`src/rtl/part_event_sched_pkg.sv`:
```
// rtl/part_event_sched_pkg.sv - shared types and defaults for the mission-clock event scheduler
// Purpose: scheduler FSM state encoding, default sizing and the index-width helper.
// Ports: none (package).
package part_sched_pkg;

    localparam int N_EV_DEF     = 4;
    localparam int DW_DEF       = 9;
    localparam int WD_LIMIT_DEF = 10000;
    localparam int IW_DEF       = (N_EV_DEF > 1) ? $clog2(N_EV_DEF) : 1;

    typedef enum logic [1:0] {
        S_IDLE = 2'd0,
        S_PUT  = 2'd1,
        S_GET  = 2'd2,
        S_ERR  = 2'd3
    } sched_state_t;

    // Slot index width; a single-slot build still needs a 1-bit index.
    function automatic int idx_w(input int n);
        return (n > 1) ? $clog2(n) : 1;
    endfunction

endpackage

```
`src/rtl/part_event_sched_if.sv`:
```
// rtl/part_event_sched_if.sv - fringe channel bundle between scheduler and put/get transport
// Purpose: export (put) and import (get) request/response signals.
// Ports: master = scheduler (drives requests), slave = fringe transport (drives ack/response).
interface part_event_sched_if
    import part_sched_pkg::*;
#(
    parameter int N_EV = N_EV_DEF,
    parameter int DW   = DW_DEF
);
    localparam int IW = idx_w(N_EV);

    logic          put_req;
    logic [IW-1:0] put_idx;
    logic [DW-1:0] put_data;
    logic          put_ack;
    logic          get_req;
    logic [IW-1:0] get_idx;
    logic          get_valid;
    logic [IW-1:0] get_ridx;
    logic [DW-1:0] get_data;

    modport master (
        output put_req, put_idx, put_data, get_req, get_idx,
        input  put_ack, get_valid, get_ridx, get_data
    );

    modport slave (
        input  put_req, put_idx, put_data, get_req, get_idx,
        output put_ack, get_valid, get_ridx, get_data
    );

endinterface

```
`src/rtl/part_event_sched_rr_arb.sv`:
```
// rtl/part_event_sched_rr_arb.sv - N_EV-way round-robin arbiter for pending event slots
// Purpose: grant the lowest requesting slot strictly after the last granted one.
// Ports: clk_i/rst_i, req_i request vector, adv_i commit strobe, gnt_o one-hot grant, gnt_idx_o index.
module part_rr_arb
    import part_sched_pkg::*;
#(
    parameter int N_EV = N_EV_DEF,
    localparam int IW  = idx_w(N_EV)
) (
    input  logic            clk_i,
    input  logic            rst_i,
    input  logic [N_EV-1:0] req_i,
    input  logic            adv_i,
    output logic [N_EV-1:0] gnt_o,
    output logic [IW-1:0]   gnt_idx_o
);

    logic [IW-1:0]   last_q;
    logic [N_EV-1:0] req_hi;

    // Requests above the last grant win; otherwise wrap to the lowest request.
    always_comb begin
        req_hi    = '0;
        gnt_o     = '0;
        gnt_idx_o = '0;
        for (int i = 0; i < N_EV; i++) begin
            req_hi[i] = req_i[i] && (IW'(i) > last_q);
        end
        for (int i = N_EV - 1; i >= 0; i--) begin
            if (req_i[i]) gnt_idx_o = IW'(i);
        end
        for (int i = N_EV - 1; i >= 0; i--) begin
            if (req_hi[i]) gnt_idx_o = IW'(i);
        end
        gnt_o[gnt_idx_o] = |req_i;
    end

    // Reset to the top slot so the first search starts at slot 0.
    always_ff @(posedge clk_i) begin
        if (rst_i) begin
            last_q <= IW'(N_EV - 1);
        end else if (adv_i && (|req_i)) begin
            last_q <= gnt_idx_o;
        end
    end

endmodule

```
`src/rtl/part_event_sched.sv`:
```
// rtl/part_event_sched.sv - mission-clock event scheduler with put/get fringe transactions
// Purpose: detect mission clock edges per slot, serialise export/import transactions, freeze clocks.
// Ports: clk_i/rst_i; clk_h_i, clk_en_i, put_en_i, get_en_i, sut_data_i slot inputs;
//        fringe (master) put/get channel; rcv_valid_o/rcv_data_o received payloads;
//        freeze_clk_o clock holds; busy_o, ov_err_o, wd_err_o status.
module part_event_sched
    import part_sched_pkg::*;
#(
    parameter int N_EV     = N_EV_DEF,
    parameter int DW       = DW_DEF,
    parameter int WD_LIMIT = WD_LIMIT_DEF
) (
    input  logic                 clk_i,
    input  logic                 rst_i,
    input  logic [N_EV-1:0]      clk_h_i,
    input  logic [N_EV-1:0]      clk_en_i,
    input  logic [N_EV-1:0]      put_en_i,
    input  logic [N_EV-1:0]      get_en_i,
    input  logic [N_EV*DW-1:0]   sut_data_i,
    part_event_sched_if.master   fringe,
    output logic [N_EV-1:0]      rcv_valid_o,
    output logic [N_EV*DW-1:0]   rcv_data_o,
    output logic [N_EV-1:0]      freeze_clk_o,
    output logic                 busy_o,
    output logic                 ov_err_o,
    output logic                 wd_err_o
);

    localparam int IW  = idx_w(N_EV);
    localparam int WDW = $clog2(WD_LIMIT + 1);

    sched_state_t       state_q;
    logic [N_EV-1:0]    clk_h_q, pending_q, pending_d, ev_edge, clr, gnt;
    logic [IW-1:0]      gnt_idx, idx_q;
    logic [DW-1:0]      data_q;
    logic [WDW-1:0]     wd_q;
    logic               put_req_q, get_req_q, busy_q, ov_q, wd_err_q;
    logic [N_EV-1:0]    rcv_valid_q, freeze_q;
    logic [N_EV*DW-1:0] rcv_data_q;
    logic               adv, wd_hit, rsp_match;

    part_rr_arb #(.N_EV(N_EV)) u_arb (
        .clk_i     (clk_i),
        .rst_i     (rst_i),
        .req_i     (pending_q),
        .adv_i     (adv),
        .gnt_o     (gnt),
        .gnt_idx_o (gnt_idx)
    );

    assign wd_hit    = (wd_q == WDW'(WD_LIMIT - 1));
    assign rsp_match = fringe.get_valid && (fringe.get_ridx == idx_q);

    // Clears are computed before the set so a same-cycle edge always survives.
    always_comb begin
        ev_edge = clk_h_i & ~clk_h_q & clk_en_i;
        clr     = '0;
        adv     = 1'b0;
        case (state_q)
            S_IDLE: begin
                adv = |pending_q;
                if (!(|(gnt & (put_en_i | get_en_i)))) clr = gnt;
            end
            S_PUT:   if (fringe.put_ack && !get_en_i[idx_q]) clr[idx_q] = 1'b1;
            S_GET:   if (rsp_match) clr[idx_q] = 1'b1;
            default: ;
        endcase
        pending_d = (pending_q & ~clr) | ev_edge;
    end

    always_ff @(posedge clk_i) begin
        if (rst_i) begin
            state_q     <= S_IDLE;
            clk_h_q     <= '1;
            pending_q   <= '0;
            idx_q       <= '0;
            data_q      <= '0;
            wd_q        <= '0;
            put_req_q   <= 1'b0;
            get_req_q   <= 1'b0;
            busy_q      <= 1'b0;
            ov_q        <= 1'b0;
            wd_err_q    <= 1'b0;
            rcv_valid_q <= '0;
            rcv_data_q  <= '0;
            freeze_q    <= '0;
        end else begin
            clk_h_q     <= clk_h_i;
            pending_q   <= pending_d;
            if (|(ev_edge & pending_q & ~clr)) ov_q <= 1'b1;
            rcv_valid_q <= '0;
            freeze_q    <= pending_q & get_en_i;
            case (state_q)
                S_IDLE: begin
                    if (|pending_q) begin
                        idx_q  <= gnt_idx;
                        data_q <= sut_data_i[gnt_idx*DW +: DW];
                        wd_q   <= '0;
                        if (|(gnt & put_en_i)) begin
                            state_q   <= S_PUT;
                            put_req_q <= 1'b1;
                            busy_q    <= 1'b1;
                        end else if (|(gnt & get_en_i)) begin
                            state_q   <= S_GET;
                            get_req_q <= 1'b1;
                            busy_q    <= 1'b1;
                        end
                    end
                end
                S_PUT: begin
                    if (fringe.put_ack) begin
                        put_req_q <= 1'b0;
                        wd_q      <= '0;
                        if (get_en_i[idx_q]) begin
                            state_q   <= S_GET;
                            get_req_q <= 1'b1;
                        end else begin
                            state_q <= S_IDLE;
                            busy_q  <= 1'b0;
                        end
                    end else if (wd_hit) begin
                        state_q   <= S_ERR;
                        put_req_q <= 1'b0;
                        wd_err_q  <= 1'b1;
                        freeze_q  <= '1;
                    end else begin
                        wd_q <= wd_q + 1'b1;
                    end
                end
                S_GET: begin
                    if (rsp_match) begin
                        rcv_data_q[idx_q*DW +: DW] <= fringe.get_data;
                        rcv_valid_q[idx_q]         <= 1'b1;
                        get_req_q                  <= 1'b0;
                        state_q                    <= S_IDLE;
                        busy_q                     <= 1'b0;
                    end else if (wd_hit) begin
                        state_q   <= S_ERR;
                        get_req_q <= 1'b0;
                        wd_err_q  <= 1'b1;
                        freeze_q  <= '1;
                    end else begin
                        wd_q <= wd_q + 1'b1;
                    end
                end
                default: begin
                    // Locked until reset: every mission clock stays held.
                    freeze_q <= '1;
                end
            endcase
        end
    end

    assign fringe.put_req  = put_req_q;
    assign fringe.put_idx  = idx_q;
    assign fringe.put_data = data_q;
    assign fringe.get_req  = get_req_q;
    assign fringe.get_idx  = idx_q;
    assign rcv_valid_o     = rcv_valid_q;
    assign rcv_data_o      = rcv_data_q;
    assign freeze_clk_o    = freeze_q;
    assign busy_o          = busy_q;
    assign ov_err_o        = ov_q;
    assign wd_err_o        = wd_err_q;

endmodule

```
`src/flat_wrapper.sv`:
```
// flat-port wrapper written by rule: the top's interface ports become plain ports
module part_event_sched_flat import part_sched_pkg::*;
#(
    parameter int N_EV     = N_EV_DEF,
    parameter int DW       = DW_DEF,
    parameter int WD_LIMIT = WD_LIMIT_DEF
)
  (clk_i, rst_i, clk_h_i, clk_en_i, put_en_i, get_en_i, sut_data_i, rcv_valid_o, rcv_data_o, freeze_clk_o, busy_o, ov_err_o, wd_err_o, fringe_put_req, fringe_put_idx, fringe_put_data, fringe_get_req, fringe_get_idx, fringe_put_ack, fringe_get_valid, fringe_get_ridx, fringe_get_data);
  part_event_sched_if #(.N_EV(N_EV), .DW(DW)) fringe_i ();
  input  logic clk_i;
  input  logic rst_i;
  input  logic [N_EV-1:0] clk_h_i;
  input  logic [N_EV-1:0] clk_en_i;
  input  logic [N_EV-1:0] put_en_i;
  input  logic [N_EV-1:0] get_en_i;
  input  logic [N_EV*DW-1:0] sut_data_i;
  output logic [N_EV-1:0] rcv_valid_o;
  output logic [N_EV*DW-1:0] rcv_data_o;
  output logic [N_EV-1:0] freeze_clk_o;
  output logic busy_o;
  output logic ov_err_o;
  output logic wd_err_o;
  output wire logic [$bits(fringe_i.put_req)-1:0] fringe_put_req;
  output wire logic [$bits(fringe_i.put_idx)-1:0] fringe_put_idx;
  output wire logic [$bits(fringe_i.put_data)-1:0] fringe_put_data;
  output wire logic [$bits(fringe_i.get_req)-1:0] fringe_get_req;
  output wire logic [$bits(fringe_i.get_idx)-1:0] fringe_get_idx;
  input wire logic [$bits(fringe_i.put_ack)-1:0] fringe_put_ack;
  input wire logic [$bits(fringe_i.get_valid)-1:0] fringe_get_valid;
  input wire logic [$bits(fringe_i.get_ridx)-1:0] fringe_get_ridx;
  input wire logic [$bits(fringe_i.get_data)-1:0] fringe_get_data;
  assign fringe_put_req = fringe_i.put_req;
  assign fringe_put_idx = fringe_i.put_idx;
  assign fringe_put_data = fringe_i.put_data;
  assign fringe_get_req = fringe_i.get_req;
  assign fringe_get_idx = fringe_i.get_idx;
  assign fringe_i.put_ack = fringe_put_ack;
  assign fringe_i.get_valid = fringe_get_valid;
  assign fringe_i.get_ridx = fringe_get_ridx;
  assign fringe_i.get_data = fringe_get_data;
  part_event_sched #(.N_EV(N_EV), .DW(DW), .WD_LIMIT(WD_LIMIT)) u_core (.clk_i(clk_i), .rst_i(rst_i), .clk_h_i(clk_h_i), .clk_en_i(clk_en_i), .put_en_i(put_en_i), .get_en_i(get_en_i), .sut_data_i(sut_data_i), .fringe(fringe_i), .rcv_valid_o(rcv_valid_o), .rcv_data_o(rcv_data_o), .freeze_clk_o(freeze_clk_o), .busy_o(busy_o), .ov_err_o(ov_err_o), .wd_err_o(wd_err_o));
endmodule
```
`config.mk`:
```
export PLATFORM = ihp-sg13g2
export DESIGN_NAME = part_event_sched_flat
export DESIGN_NICKNAME = d
export VERILOG_FILES = /design/src/rtl/part_event_sched_pkg.sv /design/src/rtl/part_event_sched_if.sv /design/src/rtl/part_event_sched_rr_arb.sv /design/src/rtl/part_event_sched.sv /design/src/flat_wrapper.sv
export SDC_FILE = /design/constraint.sdc
export NUM_CORES = 1
export LEC_CHECK = 0
export BUFFER_PORTS_ARGS = -buffer_cell sg13g2_buf_2
export CORE_AREA = 18 18 154 157
export DETAILED_ROUTE_END_ITERATION = 6
export DIE_AREA = 0 0 172 175
export GPL_TIMING_DRIVEN = 0
export PLACE_DENSITY = 0.68
export SLEW_MARGIN = 20
export SYNTH_ARGS = -nofsm -noshare
export SYNTH_HDL_FRONTEND = slang
export SYNTH_SLANG_ARGS = --single-unit
```
`constraint.sdc`:
```
create_clock -name clk_i -period 1.8 [get_ports clk_i]
set_input_delay 0.45 -clock clk_i [delete_from_list [all_inputs] [get_ports clk_i]]
set_output_delay 0.45 -clock clk_i [all_outputs]
set_load 0.02 [all_outputs]
```
==> run_results.csv, run 1 <==
group,metric,value,unit
outcome,outcome,"finished, violations left",
outcome,failed_checks,"fanout limit",
drt,drc,0,
run,maxCapViolations,0,
yosys,synth_area_per_cell,16.0,sq um
setup_path,crit_chain,"buf_8 > buf_4 > nand2b_1 > a221oi_1 > nor2_2 > buf_4 > buf_4 > a221oi_1 > buf_2 > buf_1 > nand4_1 > nand3b_1 > a21oi_1",
timing,worst_pin_slew,0.315,ns
setup_path,critPathKind,"reg2reg",
setup_path,cp_slowest_cell,"a221oi_1",
timing,maxSlewHeadroom,87.5,%
final_layout,stdcell_area,0.0106,sq mm
setup_path,crit_fanout,8,
setup_path,worstPathRequired,2.01,ns
placed_design,io_buffers,127,
setup_path,reg2reg_slack,0.08,ns
setup_path,cp_num_cells,13,
global_routing,grt_first_pass_wirelength,30900,um
global_routing,gr-usage-all-layers,9.09,%
setup_path,startpoint,"u_core.pending_q[1]",
clock_network,cts_root_buffer,"buf_4",
timing,setup_slack,0.0809,ns
floorplan,start_util,44.1,%
clock_network,h-tree-depth,4,
global_routing,grt_max_degree,17,
placed_design,post-place-ws,-0.241,ns
yosys,ys_ff_latch,86,
yosys,yosysWarnings,1,
timing,final-setup-viol-count,0,
global_routing,grt_pass1_vias,4480,
timing,drv_slew,0,
placed_design,dp_hpwl,16400,um
setup_path,r2r-end,"u_core.ov_err_o",
drt,drt_iter0_drc,293,
min_path,worstHoldStart,"u_core.fringe.get_req",
setup_path,cpPeakStageDelay,0.22,ns
final_layout,fin_nets,842,
setup_path,timing.rr.start,"u_core.pending_q[1]",
drt,dr.pass1.iters,4,
drt,wirelength,20200,um
timing,fmax,582,MHz
min_path,hp-class,"reg2reg",
clock_network,cts_tree,"done",
floorplan,dieArea,0.0301,sq mm
timing,hold_viol_final,0,
yosys,ys_types,34,
clock_network,numCtsBuffers,17,
drt,viasPerCell,5.67,
setup_path,path_delay_family,"buffers and inverters",
floorplan,die_h,175,um
drt,drt.antenna.violating_nets,0,
floorplan,core-area,0.0184,sq mm
setup_path,critPathLaunchType,"register",
setup_path,endpoint_kind,"register",
timing,timing.final.crit_share,95.5,%
clock_network,clock_path_buffers,2,
clock_network,clk_pin_slew,0.04,ns
timing,drv_fanout,1,
global_routing,grt_overflow,0,
floorplan,ios,129,
clock_network,cts_hold_buf,0,
power,finalPower,4.30,mW
clock_network,cts.sinks,86,
floorplan,num_rows,36,
yosys,synth_area,0.00812,sq mm
floorplan,die-width,172,um
setup_path,reg2regPathDepth,13,
yosys,netlist_instances,506,
setup_path,worstSetupEndpoint,"u_core.ov_err_o",
setup_path,critPathMostFrequentCell,"buf_4",
drt,via_count,4441,
placed_design,placedInstanceArea,0.0101,sq mm
power,p_per_area,404,mW/mm^2
timing,skew,0.00892,ns
timing,fin_crit,1.72,ns
placed_design,gp_congestion,0.490,
drt,drt-wirelength-per-cell,25.8,um
global_routing,grt_antenna_before_repair,0,
yosys,ys_seq_area_share,51.9,%
power,ir_worst_vdd,5.64,mV
final_layout,areaGrowthSynthToFinish,31.0,%
clock_network,insertion_delay,0.34,ns
final_layout,drive_gt1_share,20.9,%
setup_path,cp.arrival,1.92,ns
power,p_leak,533,nW
floorplan,taps,0,
setup_path,critPathBufInv,6,
final_layout,n_antenna_cell,0,
[Yosys cell counts]
cell	count	area [sq um]
nand3_1	12	109
a21oi_1	65	590
o21ai_1	18	163
mux4_1	1	38.1
nor3_1	4	36.3
nand3b_1	10	127
nor2_1	35	254
nand2_2	1	10.9
a21oi_2	1	14.5
nor3_2	1	16.3
dfrbpq_1	86	4210
nor2b_1	8	72.6
buf_2	1	9.07
and3_1	2	25.4
nor4_2	1	21.8
inv_1	22	120
nand2b_1	7	63.5
a221oi_1	28	406
nand4_1	6	65.3
mux2_1	2	36.3
nand2b_2	1	14.5
a22oi_1	15	163
or3_1	2	25.4
buf_8	4	94.3
tiehi	1	7.26
xor2_1	8	116
buf_4	3	43.5
nor4_1	3	32.7
and4_1	1	14.5
buf_1	35	254
and2_1	7	63.5
nand2_1	96	697
a21o_1	7	88.9
or2_1	12	109
[through the flow]
stage | instances | utilization (%) | hold WS (ns) | setup TNS (ns)
finish | 783 | 57.7 | 0.288 | 0
global route | 783 | 57.7 | 0.272 | -0.0677
CTS | 775 | 57.3 | 0.280 | 0
detailed placement | 745 | 54.7 | 0.282 | -1.14
global placement | 718 | 53.7 | 0.275 | 0
floorplan | 591 | - | 0.292 | 0
[routing by layer]
metal	vias to the layer above	GRT usage (%)	routed length, um
Metal5	-	0	10
Metal1	2277	-	-
Metal2	2009	22.8	10500
Metal4	4	0.162	743
Metal3	151	14.2	8870
[logic make-up after synthesis]
logic type	synth area share [%]
flops	51.9
other cells	0.0894
mux	0.917
xor+xnor	1.43
compound gates	17.6
buf+inv	6.42
simple gates	21.7
[worst min-delay path by stage]
stage | end | slack, ns | cells after the start
after floorplan | u_core.wd_q[2] | 0.29 | 2
after global placement | u_core.fringe.get_req | 0.27 | 2
after detailed placement | u_core.wd_err_o | 0.28 | 2
after CTS | u_core.clk_h_q[3] | 0.28 | 2
after global routing | u_core.clk_h_q[1] | 0.27 | 2
final | u_core.fringe.get_req | 0.29 | 2
[timing repair]
item,in CTS,in global routing
cloned,0,0
gates resized for setup,2,6
setup endpoints to repair,9,16
pin swaps,2,7
setup buffers,3,8
[power breakdown]
| part | switching, mW | internal (mW) |
|---|---|---|
| combinational | 0.263 | 0.173 |
| sequential | 0.0172 | 2.64 |
| clock | 0.511 | 0.687 |
| total | 0.791 | 3.50 |
[cells in the final DEF, fill, tap and decap left out, drive strengths merged, types with 7 or more instances in the layout]
cell	n
nand3	12
nor2	35
a22oi	15
nor2b	8
or2	12
nand2	97
a21oi	66
dfrbpq	86
o21ai	18
inv	32
nand3b	10
xor2	8
buf	225
and2	7
tiehi	86
nand2b	8
a21o	7
a221oi	28
[sequential cells by signal, summed over array words and instances, names as in the netlist, 4 cells and up]
register                cells
u_core.wd_q                14
u_core.rcv_data_o          36
u_core.fringe.put_data      9
u_core.pending_q            4
u_core.rcv_valid_o          4
u_core.clk_h_q              4
u_core.freeze_clk_o         4
[layout make-up]
type / count / area (sq um)
Buffer: 43 / 401
Timing Repair Buffer: 165 / 1450
Inverter: 22 / 120
Sequential cell: 86 / 4210
Fill cell: 1056 / 7790
Clock inverter: 10 / 54.4
Clock buffer: 17 / 392
Tie cell: 86 / 624
Multi-Input combinational cell: 354 / 3380
[worst min-delay path, stage by stage (launching register included)]
cell	delay [ns]
dfrbpq_1	0.18
a21oi_1	0.04
nor2b_1	0.03
Power figures use the tool's default switching activity.
==> run 2, diff against run 1 <==
GPL_TIMING_DRIVEN = unset   (was 0)
REMOVE_ABC_BUFFERS = 1   (was unset)
==> run_results.csv, run 2 (same netlist as run 1, synthesis figures left out) <==
group,metric,value,unit
timing,worst_pin_slew,0.309,ns
power,p_leak,549,nW
power,switching_share,17.8,%
floorplan,ios,129,
drt,wirelength,18000,um
placed_design,placedInstanceArea,0.00982,sq mm
power,ir_worst_vdd,4.21,mV
clock_network,cts.repair.resized,0,
clock_network,numCtsBuffers,17,
placed_design,io_buffers,128,
timing,maxSlewHeadroom,87.7,%
final_layout,fin_nets,807,
power,p_per_area,412,mW/mm^2
drt,drc,0,
timing,skew,0.00632,ns
floorplan,dieArea,0.0301,sq mm
final_layout,final_common_cell,"buf_2",
timing,setup_tns,0,ns
final_layout,areaGrowthSynthToFinish,26.7,%
global_routing,gr-usage-all-layers,8.11,%
run,maxCapViolations,0,
clock_network,cts.sinks,86,
floorplan,die-width,172,um
timing,timing.final.crit_share,87.6,%
global_routing,grt_util_metal3,12.0,%
clock_network,h-tree-depth,4,
global_routing,metal4_usage,0,%
final_layout,largest_reg_flops,36,
power,internal_power,3.49,mW
global_routing,grt_pass1_vias,4187,
outcome,outcome,"finished, violations left",
floorplan,taps,0,
global_routing,grt_antenna_before_repair,0,
timing,fmax,634,MHz
power,p_switching,752,uW
clock_network,cts_root_buffer,"buf_4",
outcome,failed_checks,"fanout limit",
clock_network,clock_path_buffers,2,
floorplan,num_rows,36,
drt,via_count,4134,
final_layout,n_antenna_cell,0,
clock_network,insertion_delay,0.34,ns
setup_path,crit_fanout,8,
drt,drt_iter0_drc,312,
setup_path,critPathLaunchType,"register",
power,seqPwrFrac,63.1,%
setup_path,critPathKind,"reg2reg",
power,power.share.clock,27.9,%
global_routing,grt_first_pass_wirelength,27700,um
drt,viasPerCell,5.53,
drt,drt-wirelength-per-cell,24.1,um
power,p_comb_share,9.1,%
timing,hold_viol_final,0,
timing,drv_slew,0,
placed_design,placed_cells,719,
setup_path,endpoint_kind,"register",
clock_network,cts_tree,"done",
global_routing,grt_overflow,0,
min_path,hp-class,"reg2reg",
final_layout,drive_gt1_share,21.1,%
timing,rsz0062_at_grt,"no",
setup_path,worstPathRequired,2.01,ns
final_layout,stdcell_area,0.0103,sq mm
timing,final-setup-viol-count,0,
setup_path,cp.arrival,1.79,ns
placed_design,gp_congestion,0.497,
timing,fin_crit,1.58,ns
floorplan,die_h,175,um
clock_network,clk_pin_slew,0.04,ns
global_routing,grt.busiest_layer,"Metal2",
drt,drt.antenna.violating_nets,0,
global_routing,use_metal2,21.4,%
final_layout,final_cell_mix,"buf_2, nand2_1, dfrbpq_1, tiehi, a21oi_1",
floorplan,core-area,0.0184,sq mm
global_routing,grt_max_degree,17,
final_layout,instances_no_fill,748,
placed_design,dp_hpwl,14800,um
floorplan,start_util,44.1,%
timing,drv_fanout,1,
drt,dr.pass1.iters,4,
==> run 2: cell count changes in the layout (fill, tap and decap cells not counted) <==
cell    delta
nor2_2     -1
buf_2      +3
buf_4      -4
buf_8      -4
nor2_1     +1
buf_1     -30
==> run 2: layout make-up <==
class | instances | area, sq um
Clock inverter | 10 | 54.4
Fill cell | 1077 | 8130
Sequential cell | 86 | 4210
Multi-Input combinational cell | 354 | 3370
Timing Repair Buffer | 173 | 1510
Clock buffer | 17 | 392
Tie cell | 86 | 624
Inverter | 22 | 120
==> run 2: repair_timing <==
| action | in CTS | in global routing |
|---|---|---|
| hold buffers | 0 | 0 |
| setup buffers | 0 | 2 |
| endpoints found under the setup margin | 0 | 1 |
| hold endpoints to repair | 0 | 0 |
==> run 2: metal layers <==
layer	routed length, um	vias to the layer above
Metal3	7360	103
Metal4	478	0
Metal1	-	2210
Metal5	0	-
Metal2	10200	1821
==> run 2: worst paths after layout <==
path	from	to	slack, ns	cells past startpoint
worst max-delay path	u_core.pending_q[2]	u_core.ov_err_o	0.22	8
worst min-delay path	u_core.wd_err_o	u_core.wd_err_o	0.28	2
worst max register to register	u_core.pending_q[2]	u_core.ov_err_o	0.22	8
worst min register to register	u_core.wd_err_o	u_core.wd_err_o	0.28	2
==> run 2: power by group through the flow <==
stage	registers, mW	clock network (mW)	logic, mW
after floorplan	2.72	0	0.176
after global placement	2.70	0	0.370
after detailed placement	2.70	0	0.376
after CTS	2.67	1.21	0.378
after global routing	2.68	1.29	0.426
final	2.67	1.18	0.385
==> run 2: worst max-delay path, stage by stage, from the launching register on <==
cell	delay (ns)
dfrbpq_1	0.27
nor2_1	0.11
a221oi_1	0.27
nor2b_1	0.09
a221oi_1	0.22
buf_1	0.16
nand4_1	0.17
nand3b_1	0.09
a21oi_1	0.07
==> run 2: per-stage QoR <==
step	hold slack, ns	total power [mW]	worst slack, ns	util (%)
after floorplan	0.284	2.90	0.196	-
after global placement	0.282	3.07	0.193	53.3
after detailed placement	0.278	3.08	0.162	53.3
after CTS	0.276	4.26	0.197	55.8
after global routing	0.259	4.39	0.0613	55.8
final	0.284	4.24	0.223	55.8
==> run 3, diff against run 2 <==
CORE_AREA = 18 18 155 158   (was 18 18 154 157)
DIE_AREA = 0 0 173 176   (was 0 0 172 175)
SYNTH_HIERARCHICAL = 1   (was unset)
==> run_results.csv, run 3 <==
group,metric,value,unit
outcome,outcome,"finished, violations left",
outcome,failed_checks,"fanout limit",
final_layout,instances_no_fill,749,
setup_path,endpoint_kind,"register",
setup_path,crit_fanout,7,
yosys,ys_seq_area_share,51.3,%
final_layout,largest_reg_flops,36,
setup_path,cp.arrival,1.89,ns
floorplan,ios,129,
timing,timing.final.crit_share,93.1,%
min_path,whs_path_depth,2,
global_routing,gr-usage-all-layers,8.06,%
yosys,yosysWarnings,5,
drt,wirelength,18000,um
floorplan,num_rows,36,
final_layout,multi_input_area,0.00356,sq mm
power,ir_worst_vdd,5.85,mV
yosys,synth_area_leaders,"dfrbpq_1, nand2_1, a21oi_1",
timing,maxSlewHeadroom,87.9,%
final_layout,finish.utilization,56.3,%
setup_path,critPathBufInv,2,
final_layout,final_common_cell,"buf_2",
yosys,netlist.area_leader.share,51.3,%
drt,drt.antenna.violating_nets,0,
min_path,min_to,"u_core/clk_h_q[3]",
setup_path,path_delay_family,"simple AND/OR/NAND/NOR gates",
clock_network,cts.sinks,86,
final_layout,fin_nets,808,
drt,drc,0,
global_routing,grt_pass1_vias,4216,
yosys,ys_types,35,
timing,hold_viol_final,0,
yosys,synth_commonest_cells,"nand2_1, dfrbpq_1, a21oi_1",
clock_network,clock_path_buffers,2,
timing,final-setup-viol-count,0,
yosys,netlist_instances,501,
run,maxCapViolations,0,
yosys,synthFlopType,"dfrbpq_1",
drt,via_count,4113,
setup_path,cp_num_cells,12,
timing,fin_crit,1.68,ns
clock_network,numCtsBuffers,17,
yosys,synth_area_per_cell,16.4,sq um
placed_design,post-place-ws,0.0843,ns
drt,dr.pass1.iters,4,
timing,drv_slew,0,
timing,fmax,596,MHz
power,p_leak,550,nW
floorplan,core-area,0.0186,sq mm
timing,setup_slack,0.123,ns
setup_path,crit_chain,"buf_2 > nor2_1 > a21oi_1 > o21ai_1 > and2_1 > a22oi_1 > nand2_1 > nor4_2 > buf_2 > nor3_2 > mux2_1 > nor2b_1",
setup_path,reg2reg_slack,0.12,ns
setup_path,critPathKind,"reg2reg",
final_layout,n_antenna_cell,0,
placed_design,placed_cells,720,
min_path,hp-class,"in2reg",
final_layout,fill_cells,1058,
clock_network,h-tree-depth,4,
timing,hold_slack,0.290,ns
setup_path,critPathLaunchType,"register",
setup_path,reg2regPathDepth,12,
global_routing,grt_first_pass_wirelength,28000,um
final_layout,areaGrowthSynthToFinish,27.2,%
clock_network,insertion_delay,0.34,ns
setup_path,worstPathRequired,2.01,ns
floorplan,die-width,173,um
timing,drv_fanout,1,
setup_path,cpPeakStageDelay,0.26,ns
global_routing,grt_max_degree,17,
final_layout,stdcell_area,0.0104,sq mm
yosys,ys_ff_latch,86,
global_routing,grt_antenna_before_repair,0,
clock_network,cts_tree,"done",
setup_path,critPathMostFrequentCell,"buf_2",
final_layout,register_area,0.00421,sq mm
yosys,synth_area,0.00821,sq mm
final_layout,final_cell_mix,"buf_2, nand2_1, dfrbpq_1, tiehi, a21oi_1",
yosys,yosysTopAreaCell,"dfrbpq_1",
floorplan,die_h,176,um
clock_network,cts_root_buffer,"buf_4",
drt,drt_iter0_drc,221,
drt,drt-wirelength-per-cell,24.1,um
setup_path,timing.rr.start,"u_core/pending_q[1]",
setup_path,r2r-end,"u_core/busy_o",
drt,viasPerCell,5.49,
floorplan,taps,0,
placed_design,io_buffers,128,
placed_design,dp_hpwl,14600,um
min_path,worstHoldStart,"clk_h_i[3]",
floorplan,dieArea,0.0304,sq mm
placed_design,gp_congestion,0.541,
setup_path,cp_slowest_cell,"dfrbpq_1",
clock_network,clk_pin_slew,0.04,ns
power,p_per_area,421,mW/mm^2
yosys,yosysMostFrequentCell,"nand2_1",
timing,rsz0062_at_grt,"no",
timing,skew,0.00920,ns
floorplan,start_util,44.3,%
final_layout,drive_gt1_share,21.9,%
timing,worst_pin_slew,0.304,ns
placed_design,placedInstanceArea,0.00998,sq mm
global_routing,grt_overflow,0,
## run 3: cell types whose count changed after synthesis, moves of 9 or more
| cell | change |
|---|---|
| buf_1 | -12 |
| nor3_1 | +10 |
| nand2b_1 | +15 |
| mux4_1 | +9 |
| nand2_1 | +13 |
| a221oi_1 | -24 |
| xnor2_1 | +10 |
## run 3: stage by stage
step,TNS [ns],power [mW]
final,0,4.40
after floorplan,-0.0209,3.01
after global routing,0,4.56
after global placement,0,3.20
after CTS,0,4.42
after detailed placement,0,3.21
## run 3: worst max-delay path by stage
stage / startpoint / to
floorplan: u_core/pending_q[1] / u_core/ov_err_o
global placement: fringe_get_ridx[0] / u_core/wd_q[13]
detailed placement: u_core/u_arb/last_q[0] / u_core/busy_o
CTS: u_core/pending_q[0] / u_core/busy_o
global route: u_core/pending_q[1] / u_core/busy_o
finish: u_core/pending_q[1] / u_core/busy_o
## run 3: worst register-to-register path, stage by stage (launching register included)
cell and delay (ns):
dfrbpq_1 0.26, buf_2 0.15, nor2_1 0.05, a21oi_1 0.08, o21ai_1 0.07, and2_1 0.12, a22oi_1 0.12, nand2_1 0.09
nor4_2 0.20, buf_2 0.15, nor3_2 0.04, mux2_1 0.13, nor2b_1 0.08
## run 3: area by class of cell
class	count	share of cell area, %
clock buffer	17	3.75
clock inverter	10	0.521
inverter	19	0.990
multi-input combinational	360	34.1
sequential	86	40.3
tie	86	5.98
timing repair buffer	171	14.3
## run 3: logic make-up after synthesis
group	after synthesis	synth area share (%)
AO/OA/AOI/OAI	105	12.2
XOR/XNOR	11	1.94
buffers and inverters	53	5.19
flip-flops	86	51.3
multiplexers	11	4.86
other	2	0.177
AND/OR/NAND/NOR	233	24.3
## run 3: per-layer routing
metal   track usage [%]  routed length (um)
Metal5                0                  18
Metal4                0                 632
Metal3             12.7                8160
Metal2             20.5                9230
## run 3: power by group
group          internal [mW]  switching [mW]
logic                  0.227           0.283
clock network          0.687           0.518
registers               2.65          0.0333
## run 3: timing repair
action                                  4_1_cts  5_1_grt
endpoints found under the setup margin        0        4
gates resized for setup                       0        3
hold endpoints to repair                      0        0
setup buffers                                 0        2
hold buffers                                  0        0
